## src/rtl/sd_fifo_tailwr_thr.sv

```systemverilog
// sd_fifo_tailwr_thr: tail-write shift FIFO with flush, programmable
// almost-full / almost-empty flags and an optional high-watermark monitor.
// Valid entries are packed against the tail (index depth-1). Writes shift
// the whole buffer down one slot, and reads only move the head index.
// The write-side ready depends on local state and flush only, never on
// p_drdy, so the two handshakes are decoupled.
// Optional feature: define SD_TAILWR_HWM_EN to build the peak-usage
// register. Without it, hwm is tied to zero and hwm_clr is ignored.
module sd_fifo_tailwr_thr #(
  parameter int width = 8,
  parameter int depth = 16,
  parameter int usz   = $clog2(depth + 1)
) (
  input  logic             clk,
  input  logic             reset,
  input  logic [width-1:0] c_data,
  input  logic             c_srdy,
  output logic             c_drdy,
  output logic [width-1:0] p_data,
  output logic             p_srdy,
  input  logic             p_drdy,
  input  logic             flush,
  input  logic [usz-1:0]   af_thresh,
  input  logic [usz-1:0]   ae_thresh,
  output logic             almost_full,
  output logic             almost_empty,
  output logic [usz-1:0]   usage,
  output logic [usz-1:0]   nxt_usage,
  output logic [usz-1:0]   hwm,
  input  logic             hwm_clr
);

  localparam logic [usz-1:0] DEPTH_U = usz'(depth);

  logic [width-1:0] data_buf [depth];
  logic             wr;
  logic             rd;
  logic [usz-1:0]   head_idx;

  // Ready/valid come from the registered count only. Flush blocks writes.
  assign c_drdy   = (usage < DEPTH_U) & ~flush;
  assign p_srdy   = (usage != '0);
  assign wr       = c_srdy & c_drdy;
  assign rd       = p_srdy & p_drdy;
  assign head_idx = DEPTH_U - usage;

  // Next occupancy. Flush wins over any handshake, and the count never wraps.
  always_comb begin
    if (flush) begin
      nxt_usage = '0;
    end else begin
      nxt_usage = usage + {{(usz-1){1'b0}}, wr} - {{(usz-1){1'b0}}, rd};
    end
  end

  // Head-of-FIFO mux. When the FIFO is empty, head_idx equals depth and nothing matches.
  always_comb begin
    p_data = '0;
    for (int i = 0; i < depth; i++) begin
      if (head_idx == usz'(i)) p_data = data_buf[i];
    end
  end

  // Data path: on a write, shift toward index 0 and load the newest entry at the tail.
  always_ff @(posedge clk) begin
    if (wr) begin
      for (int i = 0; i < depth - 1; i++) begin
        data_buf[i] <= data_buf[i+1];
      end
      data_buf[depth-1] <= c_data;
    end
  end

  // Control state: occupancy and registered threshold flags.
  always_ff @(posedge clk or posedge reset) begin
    if (reset) begin
      usage        <= '0;
      almost_full  <= 1'b0;
      almost_empty <= 1'b1;
    end else begin
      usage        <= nxt_usage;
      almost_full  <= (nxt_usage >= af_thresh);
      almost_empty <= (nxt_usage <= ae_thresh);
    end
  end

`ifdef SD_TAILWR_HWM_EN
  logic [usz-1:0] hwm_r;

  // Peak-usage tracker. A clear reloads the current level, and flush leaves it alone.
  always_ff @(posedge clk or posedge reset) begin
    if (reset) begin
      hwm_r <= '0;
    end else if (hwm_clr) begin
      hwm_r <= nxt_usage;
    end else if (nxt_usage > hwm_r) begin
      hwm_r <= nxt_usage;
    end
  end

  assign hwm = hwm_r;
`else
  logic unused_hwm_clr;

  assign unused_hwm_clr = hwm_clr;
  assign hwm            = '0;
`endif

endmodule

```

## config.mk

```make
export PLATFORM = asap7
export DESIGN_NAME = sd_fifo_tailwr_thr
export DESIGN_NICKNAME = d
export VERILOG_FILES = /design/src/rtl/sd_fifo_tailwr_thr.sv
export SDC_FILE = /design/constraint.sdc
export NUM_CORES = 1
export LEC_CHECK = 0
export ABC_AREA = 1
export BUFFER_PORTS_ARGS = -buffer_cell BUFx2_ASAP7_75t_R
export CAP_MARGIN = 20
export CORE_AREA = 1 1 14.5 14.7
export CORNER = WC
export CTS_CLUSTER_SIZE = 12
export DETAILED_ROUTE_END_ITERATION = 10
export DIE_AREA = 0 0 15.5 15.7
export GPL_TIMING_DRIVEN = 0
export PLACE_DENSITY = 0.78
export SETUP_SLACK_MARGIN = 40.0
export SYNTH_ARGS = -nofsm -noshare
export SYNTH_HDL_FRONTEND = slang
export SYNTH_SLANG_ARGS = --single-unit
```

## constraint.sdc

```tcl
# times in ps, capacitances in fF
create_clock -name clk -period 550 [get_ports clk]
set_clock_uncertainty 20 [all_clocks]
set_input_delay 55 -clock clk [delete_from_list [all_inputs] [get_ports clk]]
set_output_delay 55 -clock clk [all_outputs]
set_load 0.5 [all_outputs]
```

==> results of run 1 <==
-- cell type report --
class	count	area, µm²	area share
Buffer	48	4.05	0.0339
Clock buffer	23	5.16	0.0432
Clock inverter	9	1.08	0.00903
Inverter	115	5.26	0.0440
Multi-Input combinational cell	491	50.5	0.422
Sequential cell	135	40.0	0.334
Tap cell	100	2.92	0.0244
Tie cell	12	0.525	0.00439
Timing Repair Buffer	126	10.1	0.0844
-- through the flow --
stage                     instances  area [µm²]
final                          1059         120
after global routing           1059         120
after CTS                      1048         118
after detailed placement        945         105
after global placement          945         105
after floorplan                 801        99.1
-- worst register-to-register path, delay by kind of cell, from the launching register on --
family | cells | stage delay [ps]
AOI/OAI and AO/OA | 4 | 99
adders and majority gates | 1 | 37
buffers and inverters | 5 | 150
DFF | 1 | 105
and+or+nand+nor | 9 | 224
-- cells in the mapped netlist, drive strengths merged --
cell,instances,area share
AND5,8,0.0095
NAND3,9,0.015
AOI22,5,0.0074
OA21,34,0.035
OA211,3,0.0036
INV,115,0.052
BUF,48,0.038
TIELO,1,0.00044
OAI21,22,0.026
AOI21,32,0.038
OR4,1,0.0010
NOR3,22,0.036
AND3,5,0.0044
NAND2,49,0.046
FA,1,0.0021
OR3,5,0.0044
AND4,1,0.0010
NOR2,126,0.11
XOR2,1,0.0016
AO22,5,0.0067
AO21,129,0.11
DFFASRHQN,7,0.027
XNOR2,1,0.0016
AND2,24,0.022
OAI22,2,0.0030
AOI221,5,0.010
TIEHI,1,0.00044
DFFHQN,128,0.38
OR2,1,0.00089
-- metal layers --
metal | vias up | global-route usage
M7 | - | 0
M5 | 0 | 0.0235
M2 | 3768 | 0.232
M6 | 0 | 0
M3 | 373 | 0.212
M4 | 55 | 0.0277
M1 | 2845 | -
-- where the power goes --
group          internal [mW]  switching (mW)
logic                  0.237           0.241
clock network          0.164          0.0993
registers              0.359          0.0564
-- logic make-up (layout without fill, tap and decap cells) --
family          Yosys count  after routing  synth area share
other cells               2             12          0.000888
xor+xnor                  2              2           0.00326
simple gates            251            251             0.254
flops                   135            135             0.406
compound gates          237            237             0.245
fa+ha+maj                 1              1           0.00207
buf+inv                 163            321            0.0895
-- flip-flops by register name (all words and copies together) (netlist names) --
signal / count
almost_full: 1
almost_empty: 1
usage: 5
data_buf: 128
-- final timing paths --
check / to / depth (start not counted)
max: p_data[5] / 15
min: almost_empty$_DFF_PP1_ / 6
max reg2reg: almost_empty$_DFF_PP1_ / 19
min reg2reg: data_buf[0][40]$_DFFE_PP_ / 2
max in group asynchronous: almost_empty$_DFF_PP1_ / 6
min in group asynchronous: usage[4]$_DFF_PP0_ / 6
-- repair_timing --
action / 4_1_cts / 5_1_grt
setup endpoints to repair: 17 / 18
gates resized for setup: 37 / 10
pin swaps: 16 / 12
cloned: 1 / 0
setup buffers: 23 / 10
hold buffers: 47 / 1
hold endpoints to repair: 19 / 1
==> out/summary.md, run 1 <==
- fraction of final layout cells with drive strength greater than 1: 0.307
- launch instance of the worst register-to-register path: usage[2]$_DFF_PP0_
- drt pass-1 iters: 4
- Worst slew margin: 0.560
- die area: 243 µm²
- residual overflow from global routing: 0
- top routing layer in use: M5
- CP arrival: 647 ps
- DRC: 0
- total of fill cells in the finished design: 849
- HPWL after DPL: 1390 µm
- number of nets in the finished design: 971
- worst vdd ir: 2.99 mV
- startpoint type of the worst setup path: flop
- worst hold margin: 2.90 ps
- data required time at the worst endpoint: 475 ps
- level count of the clock H-tree: 4
- static power due to leakage: 1450 nW
- via count: 7041
- maximum number of pins on one net before global-route repair: 17
- power consumption: 1.16 mW
- CTS tree: built
- GP Congestion: 0.558
- number of buffers between clock root and the deepest sink: 2
- most common library cell in the layout ignoring fill and taps: BUFx2
- final antenna-violating net count: 0
- CP max stage cell: DFFASRHQNx1
- final setup slack of the worst path: -172 ps
- worst min-delay path class: in2reg
- clock latency on the worst-skew pair: 126 ps
- Final Max Slew Viols: 0
- Most Frequent Cell on Critical Path: OAI21x1
- Max stage delay on crit path: 105 ps
- setup TNS: -2263 ps
- total M4 wirelength after detailed routing: 166 µm
- iteration-0 DRC count of the detailed router: 156
- setup slack on the worst flop-to-flop path: -118 ps
- Worst Path Buf+Inv: 5
- wire length of the first global-routing pass: 3210 µm
- status: finished with violations
- final critical path time including I/O delays and setup: 722 ps
- number of ports placed on the die boundary: 51
- Ant. Diodes: 0
- initial core utilization: 0.543
- average routed wire per standard cell: 1.91 µm
- number of input and output port buffers inserted: 44
- Setup CP Type: reg2out
- Unique masters post-synth: 35
- Yosys Warn Count: 1
- sequential area share after synthesis: 0.406
- global routing usage summed across all routing layers: 0.102
- Worst Path Max Fanout: 5
- area grow syn2layout: 21.3%
- Clock Sinks: 135
- portion of the clock cycle consumed by the worst path in the final layout: 1.31
- violated checks: setup timing
- Setup Viol. Count Final: 16
- commonest non-fill, non-tap cells in the layout: BUFx2, AO21x1, DFFHQNx1, NOR2x1, INVx1
- RSZ-0062 raised after global routing: true
- Yosys reg bits: 135
- Mapped Area: 98.5 µm²
- register clock-pin slew on the reported worst setup and hold paths: 24 ps
- Setup crit end kind: output port
- floorplan die width: 15.5 µm
- Row Count: 50
- Mean Syn Cell Area: 0.125 µm²
- total wirelength of the detailed-routed design: 2020 µm
- Post-Place Setup Slack: -93.5 ps
- hold wc startpoint: ae_thresh[2]
- cell family contributing the most delay on the critical path: buffers and inverters
- max-cap viol count: 0
- M2 wire length: 769 µm
- hold violation count in the final report: 0
- vias in the first global route: 6694
- top achievable clock speed: 1390 MHz
- areal power density over the cells: 9690 nW/µm²
- number of buffers inserted during clock tree synthesis: 17
- launch point of the worst path: usage[2]$_DFF_PP0_
- buffer cell driving the clock tree root: BUFx4
- Cells after Synth: 791
- via/cell ratio: 6.65
- total M3 wirelength after detailed routing: 1030 µm
- Worst Tran Pin Value: 141 ps
- Die Y-Extent: 15.7 µm
- area inside the core boundary: 182 µm²
- sequence of cells on the critical path: BUFx3 > AOI21x1 > INVx1 > NAND2x1 > OAI21x1 > BUFx6f > BUFx6f > NOR3x1 > NOR2x1 > NAND3x1 > AOI21x1 > OAI21x1 > NOR3x1 > OAI21x1 > BUFx2
- Post-Route Utilization: 0.658
(Power assumes the default switching activity.)
==> run 2, diff against run 1 <==
--- a/config.mk
+++ b/config.mk
@@ -8,13 +8,14 @@
 export ABC_AREA = 1
 export BUFFER_PORTS_ARGS = -buffer_cell BUFx2_ASAP7_75t_R
 export CAP_MARGIN = 20
-export CORE_AREA = 1 1 14.5 14.7
+export CORE_AREA = 1 1 16.6 12.9
 export CORNER = WC
 export CTS_CLUSTER_SIZE = 12
 export DETAILED_ROUTE_END_ITERATION = 10
-export DIE_AREA = 0 0 15.5 15.7
+export DIE_AREA = 0 0 17.6 13.9
 export GPL_TIMING_DRIVEN = 0
-export PLACE_DENSITY = 0.78
+export HOLD_SLACK_MARGIN = 5.0
+export PLACE_DENSITY_LB_ADDON = 0.1
 export SETUP_SLACK_MARGIN = 40.0
 export SYNTH_ARGS = -nofsm -noshare
 export SYNTH_HDL_FRONTEND = slang
==> run 2 against run 1 <==
Compared with the run above: sequential share of layout area is 0.70 points higher; via count is 2.6% higher; power is 3.6% lower; core utilization is 1.0 points lower; clock power is 8.0% lower; the flow still finishes with violations (setup timing); highest routed layer unchanged; cell count is 2.2% lower; hold slack better by 11 ps; first-iteration DRC count is 26% lower; register-to-register slack better by 22 ps.
==> out/summary.md, run 2 (synthesis results as in run 1) <==
- launch point of the worst path: usage[1]$_DFF_PP0_
- number of input and output port buffers inserted: 44, unchanged
- Setup crit end kind: output port
- worst min-delay path class: in2reg
- portion of the clock cycle consumed by the worst path in the final layout: 1.29, -0.0181
- final antenna-violating net count: 0, unchanged
- wire length of the first global-routing pass: 3350 µm, +4.3%
- Row Count: 43, -14%
- worst vdd ir: 5.32 mV, +78%
- number of buffers between clock root and the deepest sink: 2, unchanged
- areal power density over the cells: 9540 nW/µm², -1.6%
- floorplan die width: 17.6 µm, +14%
- clock latency on the worst-skew pair: 125 ps, about the same
- Worst Tran Pin Value: 161 ps, +20.8 ps
- Clock Sinks: 135, unchanged
- final setup slack of the worst path: -162 ps, +9.97 ps
- register with the highest flop count: data_buf
- biggest regs: data_buf (128), usage (5)
- hold violation count in the final report: 0, unchanged
- most common library cell in the layout ignoring fill and taps: BUFx2
- GP Congestion: 0.574, +2.8%
- startpoint type of the worst setup path: flop
- iteration-0 DRC count of the detailed router: 116, -26%
- data required time at the worst endpoint: 475 ps, about the same
- Worst slew margin: 0.495, -0.0649
- Worst Path Max Fanout: 7, +2
- hold wc startpoint: af_thresh[2]
- average routed wire per standard cell: 2.03 µm, +6.5%
- Placed Cells incl. Taps: 931, -1.5%
- buffer cell driving the clock tree root: BUFx4
- Die Y-Extent: 13.9 µm, -11%
- top achievable clock speed: 1400 MHz, +1.4%
- number of nets in the finished design: 962, -0.93%
- residual overflow from global routing: 0, unchanged
- status: finished with violations
- CTS tree: built
- final critical path time including I/O delays and setup: 712 ps, -9.97 ps
- flip-flop count of the largest register after layout: 128, unchanged
- max-cap viol count: 0, unchanged
- number of ports placed on the die boundary: 51, unchanged
- register clock-pin slew on the reported worst setup and hold paths: 24 ps, about the same
- area grow syn2layout: 18.8%
- area inside the core boundary: 181 µm², -0.53%
- Ant. Diodes: 0, unchanged
- via/cell ratio: 6.97, +4.8%
- RSZ-0062 raised after global routing: true
- CP arrival: 637 ps, -10 ps
- violated checks: setup timing
- drt pass-1 iters: 4, unchanged
- worst hold margin: 13.5 ps, +10.6 ps
- vias in the first global route: 6765, +1.1%
- commonest non-fill, non-tap cells in the layout: BUFx2, AO21x1, DFFHQNx1, NOR2x1, INVx1
- die area: 245 µm², +0.53%
- fraction of final layout cells with drive strength greater than 1: 0.298, -0.00867
- global routing usage summed across all routing layers: 0.108, +0.00527
- Final Max Slew Viols: 0, unchanged
- maximum number of pins on one net before global-route repair: 17, unchanged
- initial core utilization: 0.546, +0.00289
- HPWL after DPL: 1500 µm, +7.9%
- total wirelength of the detailed-routed design: 2100 µm, +4.2%
- DRC: 0, unchanged
- via count: 7222, +2.6%
- number of non-filler instances in the completed layout: 1036, -2.2%
- static power due to leakage: 1390 nW, -3.9%
- Setup Viol. Count Final: 15, -1
- level count of the clock H-tree: 4, unchanged
- launch instance of the worst register-to-register path: usage[2]$_DFF_PP0_
- number of buffers inserted during clock tree synthesis: 17, unchanged
- Setup CP Type: reg2out
run 2: changes by cell type in the layout (fill, tap and decap cells not counted), moves of 2 or more:
cell    previous run  this run
BUFx6f            14         6
INVx5              2         6
BUFx2            145       148
BUFx3             14        11
BUFx10            18        16
INVx6              2         0
run 2: through the flow:
stage | cell area, µm² | TNS (ps) | total power, mW | utilization | setup WS [ps]
detailed placement | 105 | -888 | 0.833 | 0.581 | -91.4
floorplan | 99.1 | -102 | 0.753 | - | -51.4
global route | 117 | -2461 | 1.15 | 0.648 | -194
global placement | 105 | -842 | 0.827 | 0.581 | -86.6
finish | 117 | -2029 | 1.12 | 0.648 | -162
CTS | 116 | -1967 | 1.10 | 0.642 | -164
run 2: routing by layer:
layer  global-route usage  part of all wire  wire length, µm
M7                      0                 0                0
M6                      0                 0                0
M5                 0.0225             0.016               34
M4                 0.0371              0.12              245
M3                  0.197              0.45              945
M2                  0.273              0.42              877
run 2: repair_timing:
action	CTS	global route
resized for setup	16	8
setup buffers	14	8
hold buffers	51	0
setup endpoints to repair	17	17
pin swaps	3	7
hold endpoints to repair	22	0
run 2: worst max-delay path: stages (launching register included):
cell	delay (ps)
DFFASRHQNx1	100
BUFx6f	42
AOI21x1	18
INVx1	20
NAND2x1	30
OAI21x1	24
BUFx6f	34
BUFx3	36
NOR3x1	20
NOR2x1	23
NAND3x1	36
AOI21x1	23
OAI21x1	26
NOR3x1	29
OAI21x1	20
BUFx2	28
run 2: worst paths after layout:
path                       cells after the start  slack (ps)                        to
min                                            6          13     almost_full$_DFF_PP0_
min in group asynchronous                      6          24     almost_full$_DFF_PP0_
max reg2reg                                   18         -96    almost_empty$_DFF_PP1_
min reg2reg                                    2          77  data_buf[1][9]$_DFFE_PP_
max in group asynchronous                      6         436    almost_empty$_DFF_PP1_
max                                           15        -162                 p_data[2]
run 2: final cells by class:
cell class,instances,area [µm²]
fill,927,63.5
inverter,115,5.25
clock inverter,11,1.22
tie,12,0.525
timing repair buffer,117,8.75
buffer,48,4.07
tap,86,2.51
sequential,135,40.0
multi-input combinational,491,50.3
clock buffer,21,4.43
run 2: power by group:
group / switching (mW) / internal [mW] / leakage (nW) / total (mW)
clock: 0.100 / 0.141 / 109 / 0.242
combinational: 0.237 / 0.221 / 883 / 0.459
sequential: 0.0563 / 0.359 / 398 / 0.415
==> run 3, diff against run 2 <==
--- a/config.mk
+++ b/config.mk
@@ -6,13 +6,16 @@
 export NUM_CORES = 1
 export LEC_CHECK = 0
 export ABC_AREA = 1
+export ABC_CLOCK_PERIOD_IN_PS = 550
 export BUFFER_PORTS_ARGS = -buffer_cell BUFx2_ASAP7_75t_R
 export CAP_MARGIN = 20
-export CORE_AREA = 1 1 16.6 12.9
+export CELL_PAD_IN_SITES_DETAIL_PLACEMENT = 0
+export CELL_PAD_IN_SITES_GLOBAL_PLACEMENT = 1
+export CORE_AREA = 1 1 20.5 15.9
 export CORNER = WC
 export CTS_CLUSTER_SIZE = 12
 export DETAILED_ROUTE_END_ITERATION = 10
-export DIE_AREA = 0 0 17.6 13.9
+export DIE_AREA = 0 0 21.5 16.9
 export GPL_TIMING_DRIVEN = 0
 export HOLD_SLACK_MARGIN = 5.0
 export PLACE_DENSITY_LB_ADDON = 0.1
==> run 3 against run 2 <==
Compared with the run above: the flow still finishes with violations (setup timing); non-clock buffer count is 8 higher; sequential power hardly changed; core utilization is 23 points lower; hold slack worse by 2.9 ps; final area is 2.5% higher; clock power is 23% higher; sequential cell count stayed put; die area is 49% higher; setup slack worse by 9.8 ps; combinational power is 5.2% higher; via count is 2.4% lower; maximum frequency is 1.4% lower; largest cell class unchanged; largest power group unchanged.
==> out/summary.md, run 3 (synthesis results as in run 1) <==
- final setup slack of the worst path: -172 ps, -9.82 ps
- area grow syn2layout: 21.7%
- number of buffers between clock root and the deepest sink: 2, unchanged
- Most Crowded Layer GR: M2
- worst vdd ir: 2.67 mV, -50%
- final critical path time including I/O delays and setup: 722 ps, +9.82 ps
- M4 usage in global routing: 0.0253, -0.0118
- max-cap viol count: 0, unchanged
- CTS tree: built
- data required time at the worst endpoint: 475 ps, about the same
- Switching Power: 0.396 mW, +0.59%
- DRC: 0, unchanged
- global-route M2 utilization: 0.211, -0.0618
- Setup Viol. Count Final: 15, unchanged
- Die Y-Extent: 16.9 µm, +22%
- residual overflow from global routing: 0, unchanged
- Setup crit end kind: output port
- Final Max Slew Viols: 0, unchanged
- wire length of the first global-routing pass: 3550 µm, +5.9%
- hold wc startpoint: af_thresh[2]
- Post-Route Utilization: 0.423, -0.225
- buffer cell driving the clock tree root: BUFx4
- Hold Path Sink: almost_full$_DFF_PP0_
- area inside the core boundary: 283 µm², +57%
- via/cell ratio: 6.62, -5.1%
- register clock-pin slew on the reported worst setup and hold paths: 22 ps, about the same
- flip-flop count of the largest register after layout: 128, unchanged
- drt pass-1 iters: 4, unchanged
- status: finished with violations
- top achievable clock speed: 1390 MHz, -1.4%
- commonest non-fill, non-tap cells in the layout: BUFx2, AO21x1, DFFHQNx1, NOR2x1, INVx1
- setup slack on the worst flop-to-flop path: -133 ps, -37 ps
- static power due to leakage: 1450 nW, +4.5%
- worst reg2reg path endpoint: almost_empty$_DFF_PP1_
- internal power: 0.798 mW, +11%
- Sw Ratio: 0.331, -0.0214
- register with the highest flop count: data_buf
- global routing usage summed across all routing layers: 0.0801, -0.0276
- Worst Tran Pin Value: 143 ps, -18.4 ps
- violated checks: setup timing
- Reg2Reg Depth: 19, +1
- fraction of final layout cells with drive strength greater than 1: 0.304, +0.00586
- floorplan die width: 21.5 µm, +22%
- cell depth of the worst hold path: 6, unchanged
- CP arrival: 647 ps, +10 ps
- number of input and output port buffers inserted: 44, unchanged
- Ant. Diodes: 0, unchanged
- number of ports placed on the die boundary: 51, unchanged
- fraction of power consumed by combinational cells: 0.404, -0.007
- final antenna-violating net count: 0, unchanged
- biggest regs: data_buf (128), usage (5)
- HPWL after DPL: 1670 µm, +11%
- Clock Sinks: 135, unchanged
- GP Congestion: 0.591, +3.1%
- portion of the clock cycle consumed by the worst path in the final layout: 1.31, +0.0179
- via count: 7052, -2.4%
- total wirelength of the detailed-routed design: 2340 µm, +11%
- Clk network pwr share: 0.249, +0.032
- average routed wire per standard cell: 2.19 µm, +8.1%
- worst hold margin: 10.6 ps, -2.90 ps
- worst min-delay path class: in2reg
- hold violation count in the final report: 0, unchanged
- Worst Path Max Fanout: 10, +3
- most common library cell in the layout ignoring fill and taps: BUFx2
- iteration-0 DRC count of the detailed router: 108, -6.9%
- Row Count: 54, +26%
- clock latency on the worst-skew pair: 126 ps, about the same
- number of nets in the finished design: 970, +0.83%
- Worst slew margin: 0.553, +0.0576
- startpoint type of the worst setup path: flop
- level count of the clock H-tree: 4, unchanged
- launch instance of the worst register-to-register path: usage[2]$_DFF_PP0_
- M3 usage in global routing: 0.136, -0.0613
- die area: 363 µm², +49%
- initial core utilization: 0.348, -0.198
- areal power density over the cells: 9970 nW/µm², +4.5%
- RSZ-0062 raised after global routing: true
- maximum number of pins on one net before global-route repair: 17, unchanged
- vias in the first global route: 6576, -2.8%
- number of buffers inserted during clock tree synthesis: 17, unchanged
- Setup CP Type: reg2out
- Post-Place Setup Slack: -106 ps, -14.9 ps
- power share of the sequential group: 0.347, -0.025
==> run 3: cell count changes in the layout (fill, tap and decap cells not counted), sizes merged <==
cell / change
INV: -6
BUF: +15
CKINVDC: -1
==> run 3: routing by layer <==
metal  up-vias  wire, µm
M1        2844         -
M2        3864      1130
M3         276       985
M4          68       155
M5           0        68
M6           0         0
M7           -         0
==> run 3: worst max path at each step <==
| stage | from | slack [ps] | cells after the start | end |
|---|---|---|---|---|
| after floorplan | usage[2]$_DFF_PP0_ | -51 | 17 | almost_empty$_DFF_PP1_ |
| after global placement | usage[2]$_DFF_PP0_ | -107 | 14 | p_data[5] |
| after detailed placement | usage[2]$_DFF_PP0_ | -106 | 14 | p_data[5] |
| after CTS | usage[1]$_DFF_PP0_ | -182 | 15 | p_data[5] |
| after global routing | usage[2]$_DFF_PP0_ | -206 | 15 | p_data[5] |
| final | usage[0]$_DFF_PP0_ | -172 | 11 | p_data[6] |
==> run 3: layout make-up <==
class / count / area, µm²
Buffer: 48 / 4.04
Clock buffer: 28 / 6.60
Clock inverter: 4 / 0.292
Fill cell: 1390 / 164
Inverter: 115 / 5.26
Multi-Input combinational cell: 491 / 50.3
Sequential cell: 135 / 40.0
Tap cell: 108 / 3.15
Tie cell: 12 / 0.525
Timing Repair Buffer: 125 / 9.81
==> run 3: what timing repair did <==
item,4_1_cts,5_1_grt
hold buffers,52,1
setup buffers,16,12
pin swaps,4,19
gates resized for setup,22,20
setup endpoints to repair,17,18
hold endpoints to repair,22,1
==> run 3: through the flow <==
stage	TNS, ps	power [mW]	area [µm²]	std cells
floorplan	-102	0.753	99.1	801
global placement	-1040	0.838	105	953
detailed placement	-1040	0.840	105	953
CTS	-2204	1.18	118	1053
global route	-2645	1.24	120	1066
finish	-2165	1.20	120	1066
==> run 3: critical path, stage by stage, from the launching register on <==
cell and delay [ps]:
DFFASRHQNx1 93, BUFx6f 41, INVx1 19, BUFx3 44, AND5x1 98, BUFx3 60, AO21x1 34, AOI21x1 19
OAI21x1 26, NOR3x1 31, OAI21x1 24, BUFx2 30
==> run 3: power groups by stage <==
stage               logic (mW)  registers [mW]  clock network, mW
floorplan                0.336           0.417                  0
global placement         0.415           0.423                  0
detailed placement       0.417           0.423                  0
CTS                      0.462           0.415              0.301
global route             0.509           0.420              0.309
finish                   0.483           0.415              0.298
